--- src/rtl/md5_search_pkg.sv ---
// Shared types and constants for the MD5 brute-force search controller.
package md5_search_pkg;

    localparam int         PIPE_LAT_DEF = 64;
    localparam int         CAND_W_DEF   = 40;
    localparam logic [7:0] PAD_BYTE     = 8'h80;
    localparam int         LEN_WORD_LSB = 448;
    localparam int         MATCH_CNT_W  = 8;

    typedef enum logic [1:0] {
        ST_IDLE  = 2'd0,
        ST_RUN   = 2'd1,
        ST_DRAIN = 2'd2
    } state_t;

endpackage

--- src/rtl/md5_search_ctrl_if.sv ---
// Host and pipeline signals of md5_search_ctrl; MD5_SEARCH_CONTINUE_EN adds match_cnt.
interface md5_search_ctrl_if #(
    parameter int CAND_W = md5_search_pkg::CAND_W_DEF
);
    import md5_search_pkg::*;

    logic              start;
    logic              abort;
    logic [127:0]      target_digest;
    logic [CAND_W-1:0] range_base;
    logic [CAND_W-1:0] range_count;
    logic              pipe_valid;
    logic [511:0]      pipe_m;
    logic [127:0]      pipe_digest;
    logic              busy;
    logic              done;
    logic              found;
    logic [CAND_W-1:0] found_cand;
    logic [CAND_W-1:0] tested_count;
`ifdef MD5_SEARCH_CONTINUE_EN
    logic [MATCH_CNT_W-1:0] match_cnt;
`endif

    modport slave (
        input  start, abort, target_digest, range_base, range_count, pipe_digest,
`ifdef MD5_SEARCH_CONTINUE_EN
        output match_cnt,
`endif
        output pipe_valid, pipe_m, busy, done, found, found_cand, tested_count
    );

    modport master (
        output start, abort, target_digest, range_base, range_count, pipe_digest,
`ifdef MD5_SEARCH_CONTINUE_EN
        input  match_cnt,
`endif
        input  pipe_valid, pipe_m, busy, done, found, found_cand, tested_count
    );

endinterface

--- src/rtl/md5_tag_delay.sv ---
// Fixed-latency {valid,cand} delay line matching the hash pipeline, with flush
// and a running count of valid entries still in flight.
module md5_tag_delay #(
    parameter int DEPTH = 64,
    parameter int W     = 40
) (
    input  logic                         clk,
    input  logic                         rst_n,
    input  logic                         flush,
    input  logic                         in_valid,
    input  logic [W-1:0]                 in_cand,
    output logic                         out_valid,
    output logic [W-1:0]                 out_cand,
    output logic [$clog2(DEPTH+1)-1:0]   inflight
);
    localparam int CNT_W = $clog2(DEPTH + 1);

    logic [DEPTH-1:0] vld_r;
    logic [W-1:0]     cand_r [DEPTH];
    logic [CNT_W-1:0] cnt_r;

    // Shift tags one stage per clock; flush drops everything including the incoming tag
    always_ff @(posedge clk or negedge rst_n) begin
        if (!rst_n) begin
            vld_r <= '0;
            cnt_r <= '0;
            for (int i = 0; i < DEPTH; i++) cand_r[i] <= '0;
        end else if (flush) begin
            vld_r <= '0;
            cnt_r <= '0;
            for (int i = 0; i < DEPTH; i++) cand_r[i] <= '0;
        end else begin
            vld_r     <= {vld_r[DEPTH-2:0], in_valid};
            cand_r[0] <= in_cand;
            for (int i = 1; i < DEPTH; i++) cand_r[i] <= cand_r[i-1];
            cnt_r     <= cnt_r + CNT_W'(in_valid) - CNT_W'(vld_r[DEPTH-1]);
        end
    end

    assign out_valid = vld_r[DEPTH-1];
    assign out_cand  = cand_r[DEPTH-1];
    assign inflight  = cnt_r;

endmodule

--- src/rtl/md5_search_ctrl.sv ---
// Brute-force search sequencer for a fixed-latency MD5 pipeline.
// Define MD5_SEARCH_CONTINUE_EN to keep searching after a match and count matches.
module md5_search_ctrl
    import md5_search_pkg::*;
#(
    parameter int PIPE_LAT = PIPE_LAT_DEF,
    parameter int CAND_W   = CAND_W_DEF
) (
    input  logic              clk,
    input  logic              rst_n,
    md5_search_ctrl_if.slave  bus
);
    localparam int CNT_W = $clog2(PIPE_LAT + 1);

    state_t             state_r, state_s;
    logic [127:0]       target_r;
    logic [CAND_W-1:0]  next_cand_r, remain_r, issue_cand_s;
    logic               pipe_valid_r, done_r, found_r;
    logic [511:0]       pipe_m_r;
    logic [CAND_W-1:0]  found_cand_r, tested_r;
    logic               issue_s, load_s, done_s, flush_s, cmp_s, hit_s, stop_s, drain_last_s;
    logic               tag_valid_s;
    logic [CAND_W-1:0]  tag_cand_s;
    logic [CNT_W-1:0]   inflight_s;

    // Single-block MD5 padding: candidate bytes, 0x80 marker, 32-bit bit length
    function automatic logic [511:0] pad_block(input logic [CAND_W-1:0] cand);
        logic [511:0] blk;
        blk                      = '0;
        blk[CAND_W-1:0]          = cand;
        blk[CAND_W +: 8]         = PAD_BYTE;
        blk[LEN_WORD_LSB +: 32]  = 32'(CAND_W);
        return blk;
    endfunction

    md5_tag_delay #(.DEPTH(PIPE_LAT), .W(CAND_W)) u_tag (
        .clk       (clk),
        .rst_n     (rst_n),
        .flush     (flush_s),
        .in_valid  (pipe_valid_r),
        .in_cand   (pipe_m_r[CAND_W-1:0]),
        .out_valid (tag_valid_s),
        .out_cand  (tag_cand_s),
        .inflight  (inflight_s)
    );

    // abort discards a compare landing in the same cycle
    assign cmp_s        = tag_valid_s && (state_r != ST_IDLE) && !bus.abort;
    assign hit_s        = cmp_s && (bus.pipe_digest == target_r);
    assign drain_last_s = (inflight_s == CNT_W'(tag_valid_s));
`ifdef MD5_SEARCH_CONTINUE_EN
    assign stop_s = 1'b0;
`else
    assign stop_s = hit_s;
`endif

    // Next-state, issue and completion decisions
    always_comb begin
        state_s      = state_r;
        issue_s      = 1'b0;
        issue_cand_s = next_cand_r;
        load_s       = 1'b0;
        done_s       = 1'b0;
        case (state_r)
            ST_IDLE: begin
                if (bus.start) begin
                    load_s = 1'b1;
                    if (bus.range_count == '0) begin
                        done_s = 1'b1;
                    end else begin
                        state_s      = ST_RUN;
                        issue_s      = 1'b1;
                        issue_cand_s = bus.range_base;
                    end
                end else begin
                    state_s = ST_IDLE;
                end
            end
            ST_RUN: begin
                if (bus.abort || stop_s) begin
                    state_s = ST_IDLE;
                    done_s  = 1'b1;
                end else if (remain_r == '0) begin
                    state_s = ST_DRAIN;
                end else begin
                    issue_s = 1'b1;
                end
            end
            ST_DRAIN: begin
                if (bus.abort || stop_s || drain_last_s) begin
                    state_s = ST_IDLE;
                    done_s  = 1'b1;
                end else begin
                    state_s = ST_DRAIN;
                end
            end
            default: begin
                state_s = ST_IDLE;
            end
        endcase
        flush_s = (state_r != ST_IDLE) && (state_s == ST_IDLE);
    end

    // FSM state, issue stream and latched search parameters
    always_ff @(posedge clk or negedge rst_n) begin
        if (!rst_n) begin
            state_r      <= ST_IDLE;
            pipe_valid_r <= 1'b0;
            pipe_m_r     <= '0;
            next_cand_r  <= '0;
            remain_r     <= '0;
            target_r     <= '0;
            done_r       <= 1'b0;
        end else begin
            state_r      <= state_s;
            pipe_valid_r <= issue_s;
            done_r       <= done_s;
            if (issue_s) begin
                pipe_m_r    <= pad_block(issue_cand_s);
                next_cand_r <= issue_cand_s + CAND_W'(1);
            end
            if (load_s) begin
                target_r <= bus.target_digest;
                remain_r <= bus.range_count - CAND_W'(1);
            end else if (issue_s) begin
                remain_r <= remain_r - CAND_W'(1);
            end
        end
    end

    // Match bookkeeping; found_cand only takes the first hit after a start
    always_ff @(posedge clk or negedge rst_n) begin
        if (!rst_n) begin
            found_r      <= 1'b0;
            found_cand_r <= '0;
            tested_r     <= '0;
        end else if (load_s) begin
            found_r      <= 1'b0;
            found_cand_r <= '0;
            tested_r     <= '0;
        end else begin
            if (cmp_s) tested_r <= tested_r + CAND_W'(1);
            if (hit_s && !found_r) begin
                found_r      <= 1'b1;
                found_cand_r <= tag_cand_s;
            end
        end
    end

`ifdef MD5_SEARCH_CONTINUE_EN
    logic [MATCH_CNT_W-1:0] match_cnt_r;

    // Saturating match counter
    always_ff @(posedge clk or negedge rst_n) begin
        if (!rst_n) begin
            match_cnt_r <= '0;
        end else if (load_s) begin
            match_cnt_r <= '0;
        end else if (hit_s && (match_cnt_r != {MATCH_CNT_W{1'b1}})) begin
            match_cnt_r <= match_cnt_r + MATCH_CNT_W'(1);
        end
    end

    assign bus.match_cnt = match_cnt_r;
`endif

    assign bus.pipe_valid   = pipe_valid_r;
    assign bus.pipe_m       = pipe_m_r;
    assign bus.busy         = (state_r != ST_IDLE);
    assign bus.done         = done_r;
    assign bus.found        = found_r;
    assign bus.found_cand   = found_cand_r;
    assign bus.tested_count = tested_r;

endmodule

--- src/flat_wrapper.sv ---
// flat-port wrapper written by rule: the top's interface ports become plain ports
module md5_search_ctrl_flat import md5_search_pkg::*;
#(
    parameter int PIPE_LAT = PIPE_LAT_DEF,
    parameter int CAND_W   = CAND_W_DEF
)
  (clk, rst_n, bus_start, bus_abort, bus_target_digest, bus_range_base, bus_range_count, bus_pipe_digest, bus_pipe_valid, bus_pipe_m, bus_busy, bus_done, bus_found, bus_found_cand, bus_tested_count);
  md5_search_ctrl_if #(.CAND_W(CAND_W)) bus_i ();
  input  logic clk;
  input  logic rst_n;
  input wire logic [$bits(bus_i.start)-1:0] bus_start;
  input wire logic [$bits(bus_i.abort)-1:0] bus_abort;
  input wire logic [$bits(bus_i.target_digest)-1:0] bus_target_digest;
  input wire logic [$bits(bus_i.range_base)-1:0] bus_range_base;
  input wire logic [$bits(bus_i.range_count)-1:0] bus_range_count;
  input wire logic [$bits(bus_i.pipe_digest)-1:0] bus_pipe_digest;
  output wire logic [$bits(bus_i.pipe_valid)-1:0] bus_pipe_valid;
  output wire logic [$bits(bus_i.pipe_m)-1:0] bus_pipe_m;
  output wire logic [$bits(bus_i.busy)-1:0] bus_busy;
  output wire logic [$bits(bus_i.done)-1:0] bus_done;
  output wire logic [$bits(bus_i.found)-1:0] bus_found;
  output wire logic [$bits(bus_i.found_cand)-1:0] bus_found_cand;
  output wire logic [$bits(bus_i.tested_count)-1:0] bus_tested_count;
  assign bus_i.start = bus_start;
  assign bus_i.abort = bus_abort;
  assign bus_i.target_digest = bus_target_digest;
  assign bus_i.range_base = bus_range_base;
  assign bus_i.range_count = bus_range_count;
  assign bus_i.pipe_digest = bus_pipe_digest;
  assign bus_pipe_valid = bus_i.pipe_valid;
  assign bus_pipe_m = bus_i.pipe_m;
  assign bus_busy = bus_i.busy;
  assign bus_done = bus_i.done;
  assign bus_found = bus_i.found;
  assign bus_found_cand = bus_i.found_cand;
  assign bus_tested_count = bus_i.tested_count;
  md5_search_ctrl #(.PIPE_LAT(PIPE_LAT), .CAND_W(CAND_W)) u_core (.clk(clk), .rst_n(rst_n), .bus(bus_i));
endmodule
--- config.mk ---
export PLATFORM = ihp-sg13g2
export DESIGN_NAME = md5_search_ctrl_flat
export DESIGN_NICKNAME = d
export VERILOG_FILES = /design/src/rtl/md5_search_pkg.sv /design/src/rtl/md5_search_ctrl_if.sv /design/src/rtl/md5_tag_delay.sv /design/src/rtl/md5_search_ctrl.sv /design/src/flat_wrapper.sv
export SDC_FILE = /design/constraint.sdc
export NUM_CORES = 2
export LEC_CHECK = 0
export BUFFER_PORTS_ARGS = -buffer_cell sg13g2_buf_2
export CORE_MARGIN = 20
export CORE_UTILIZATION = 52
export CTS_CLUSTER_DIAMETER = 150
export DETAILED_ROUTE_END_ITERATION = 8
export PLACE_DENSITY_LB_ADDON = 0.1
export SYNTH_ARGS = -nofsm -noshare
export SYNTH_HDL_FRONTEND = slang
export SYNTH_SLANG_ARGS = --single-unit
--- constraint.sdc ---
create_clock -name clk -period 2.1 [get_ports clk]
set_input_delay 0.42 -clock clk [delete_from_list [all_inputs] [get_ports clk]]
set_output_delay 0.42 -clock clk [all_outputs]
set_load 0.1 [all_outputs]
==> impl_metrics.yaml <==
status:
  status: "finished with violations"
  violations: "fanout limit, setup timing"
clock_network:
  clock-root-buffer: "buf_16"
  cts_made_buffers: 452
  htree_levels: 6
  clkSinkCount: 2964
  cts_tree: "done"
  cts_buffer_depth: 4
  clk_pin_slew_worst_paths_ns: 0.03
  clk_latency_ns: 0.47
global_route:
  grt_pass1_vias: 59677
  grt_max_degree: 17
  overflow: 0
  grtUsagemetal2_pct: 20.81
  gr-usage-metal3_pct: 12.22
  top_usage_layer: "Metal2"
  use_metal4_pct: 0.1337
  antenna_found_initial: 0
  track_usage_pct: 8.094
  grt_pass1_wl_um: 428100
power:
  pwr_density_cell_nw_per_um2: 586.3
  vdd_ir_drop_max_uv: 8664
  p_leak_uw: 10.48
timing:
  finalSetupViolCount: 2773
  fin_skew_ns: 0.01645
  finalHoldViolCount: 0
  tightest_slew_ns: 0.4138
  relSlewSlack_pct: 83.50
  fin_ws_ns: -0.2589
  drv_fanout: 1
  fin_crit_ns: 2.359
  period_share_pct: 112.3
  finalMaxSlewViolations: 0
  grt_setup_unrepaired: "true"
  max_freq_mhz: 423.9
route:
  wl_um: 276500
  wl_per_cell_um: 27.08
  num_vias: 55255
  drtPass1Iterations: 4
  ant_nets: 0
  drt_iter0_markers: 1938
  routed_via_density: 5.413
  drc: 0
layout:
  final_cell_mix: "2,961 x dfrbpq_1, 2,580 x nor2b_1, 998 x buf_1, 671 x buf_2, 586 x buf_16"
  fin_util_pct: 63.85
  mostFrequentLayoutCell: "dfrbpq_1"
  drive_gt1_share_pct: 16.78
  multi_input_area_um2: 40960
  nNetsFinal: 10536
  final_cells: 10208
  register_area_um2: 145200
  diodes: 0
  fill_cells: 16224
  syn_to_final_growth_pct: 21.73
synth:
  synth.cell_area_um2: 195700
  ys_seq_area_share_pct: 74.21
  netlist.area_leader.share_pct: 74.21
  synth_flop_cell: "dfrbpq_1"
  ys_types: 36
  synth_area_leader_cell: "dfrbpq_1"
  synth_top_cells_by_area: "dfrbpq_1 74%, nor2b_1 13%, buf_1 2.2%"
  synthCells: 8086
  avgSynthCellArea_um2: 24.20
  ys_seq_elements: 2964
  yosysWarningCount: 1
die:
  die_area_um2: 427000
  dieWidth_um: 653.4
  num_rows: 161
  start_util_pct: 52.45
  die_h_um: 653.4
  io_pins: 936
  coreArea_um2: 373000
  nWellTaps: 0
placement:
  place_congestion: 0.5694
  portBuffers: 466
  dpl.hpwl_um: 202300
  placed_cells_incl_taps: 9613
worst_setup_path:
  critPathMaxFanout: 8
  critical_path_class: "reg2reg"
  crit_arrival_ns: 2.70
  worstPathRequired_ns: 2.44
  start_kind: "flop"
  end_kind: "flop"
worst_hold_path:
  min_path_type: "in2reg"
run:
  cap_viol_max_count: 0
==> synthesized netlist by cell type (40+ instances only) <==
cell / count
a21oi_1: 49
and2_1: 43
buf_1: 586
buf_2: 167
buf_4: 243
dfrbpq_1: 2964
inv_1: 56
mux2_1: 221
nand2_1: 180
nand3_1: 74
nand4_1: 67
nor2_1: 97
nor2b_1: 2703
nor3_1: 40
nor4_1: 54
o21ai_1: 125
xnor2_1: 89
xor2_1: 148
==> path summary, 6_finish.rpt <==
| kind | from | endpoint | slack [ns] | cells after the start |
|---|---|---|---|---|
| setup / recovery | u_core.target_r[107] | u_core.u_tag.cand_r[1589] | -0.26 | 16 |
| hold / removal | bus_target_digest[33] | u_core.target_r[33] | 0.16 | 2 |
| setup reg to reg | u_core.target_r[107] | u_core.u_tag.cand_r[1589] | -0.26 | 16 |
| hold reg to reg | u_core.u_tag.cand_r[1384] | u_core.u_tag.cand_r[1344] | 0.25 | 1 |
| max in group asynchronous | rst_n | u_core.u_tag.cand_r[2548] | 0.98 | 7 |
| min in group asynchronous | rst_n | u_core.u_tag.cand_r[1237] | 0.40 | 3 |
==> registers in the layout, indices dropped and copies added, names as in the netlist <==
name / count
u_core.bus.done: 1
u_core.bus.found: 1
u_core.bus.found_cand: 40
u_core.bus.pipe_m: 41
u_core.bus.tested_count: 40
u_core.next_cand_r: 40
u_core.remain_r: 40
u_core.state_r: 2
u_core.target_r: 128
u_core.u_tag.cand_r: 2520
u_core.u_tag.inflight: 7
u_core.u_tag.out_cand: 40
u_core.u_tag.vld_r: 64
==> per-layer routing <==
metal | vias to the layer above | wire length [um]
Metal3 | 496 | 111800
Metal2 | 23346 | 160700
Metal5 | - | 46
Metal4 | 8 | 3929
Metal1 | 31405 | -
==> cells by family after synthesis <==
family | Yosys count | synth area share [%]
simple gates | 3346 | 15.58
flops | 2964 | 74.21
buf+inv | 1071 | 5.140
compound gates | 246 | 1.264
xor+xnor | 237 | 1.758
mux | 221 | 2.049
other cells | 1 | 0.003709
==> power breakdown <==
group / internal (uW) / total (uW) / switching (uW)
Sequential: 79200 / 80100 / 860
Clock: 32200 / 47900 / 15700
Combinational: 5170 / 11700 / 6550
==> metrics by stage <==
stage,cell area (um^2),setup TNS [ns],setup WS [ns],hold slack (ns),total power (uW)
after global placement,209700,-2378.87,-0.9938,0.2455,90560
after global routing,238200,-831.49,-0.4051,0.006147,143300
after detailed placement,209800,-2388.77,-1.231,0.2461,90710
after CTS,235300,-595.50,-0.3131,0.00001849,139700
final,238200,-446.30,-0.2589,0.1607,139600
after floorplan,199100,0,0.008946,0.2460,87120
==> area by class of cell <==
type | instances | area share (%)
timing repair buffer | 2202 | 11.42
sequential | 2964 | 60.96
tie | 469 | 1.429
clock inverter | 1 | 0.004571
clock buffer | 465 | 8.856
multi-input combinational | 4050 | 17.20
inverter | 57 | 0.1325
==> timing repair <==
| action | in CTS | in global routing |
|---|---|---|
| pin swaps | 6 | 8 |
| setup buffers | 10 | 14 |
| resized for setup | 288 | 293 |
| endpoints found under the hold margin | 110 | 0 |
| setup endpoints to repair | 2796 | 2808 |
| hold buffers | 110 | 0 |
==> worst max-delay path, stage by stage (launching register included) <==
cell and delay (ns):
dfrbpq_2 0.19, xor2_1 0.12, nor4_2 0.25, nand4_1 0.16, buf_2 0.12, nor4_2 0.14, nand4_1 0.28, buf_4 0.15
nor2b_2 0.09, a21oi_2 0.08, buf_8 0.14, buf_1 0.10, buf_8 0.09, buf_16 0.08, buf_8 0.09, buf_4 0.10
nor2b_1 0.04
No activity file was read; power rests on OpenSTA's default activity.
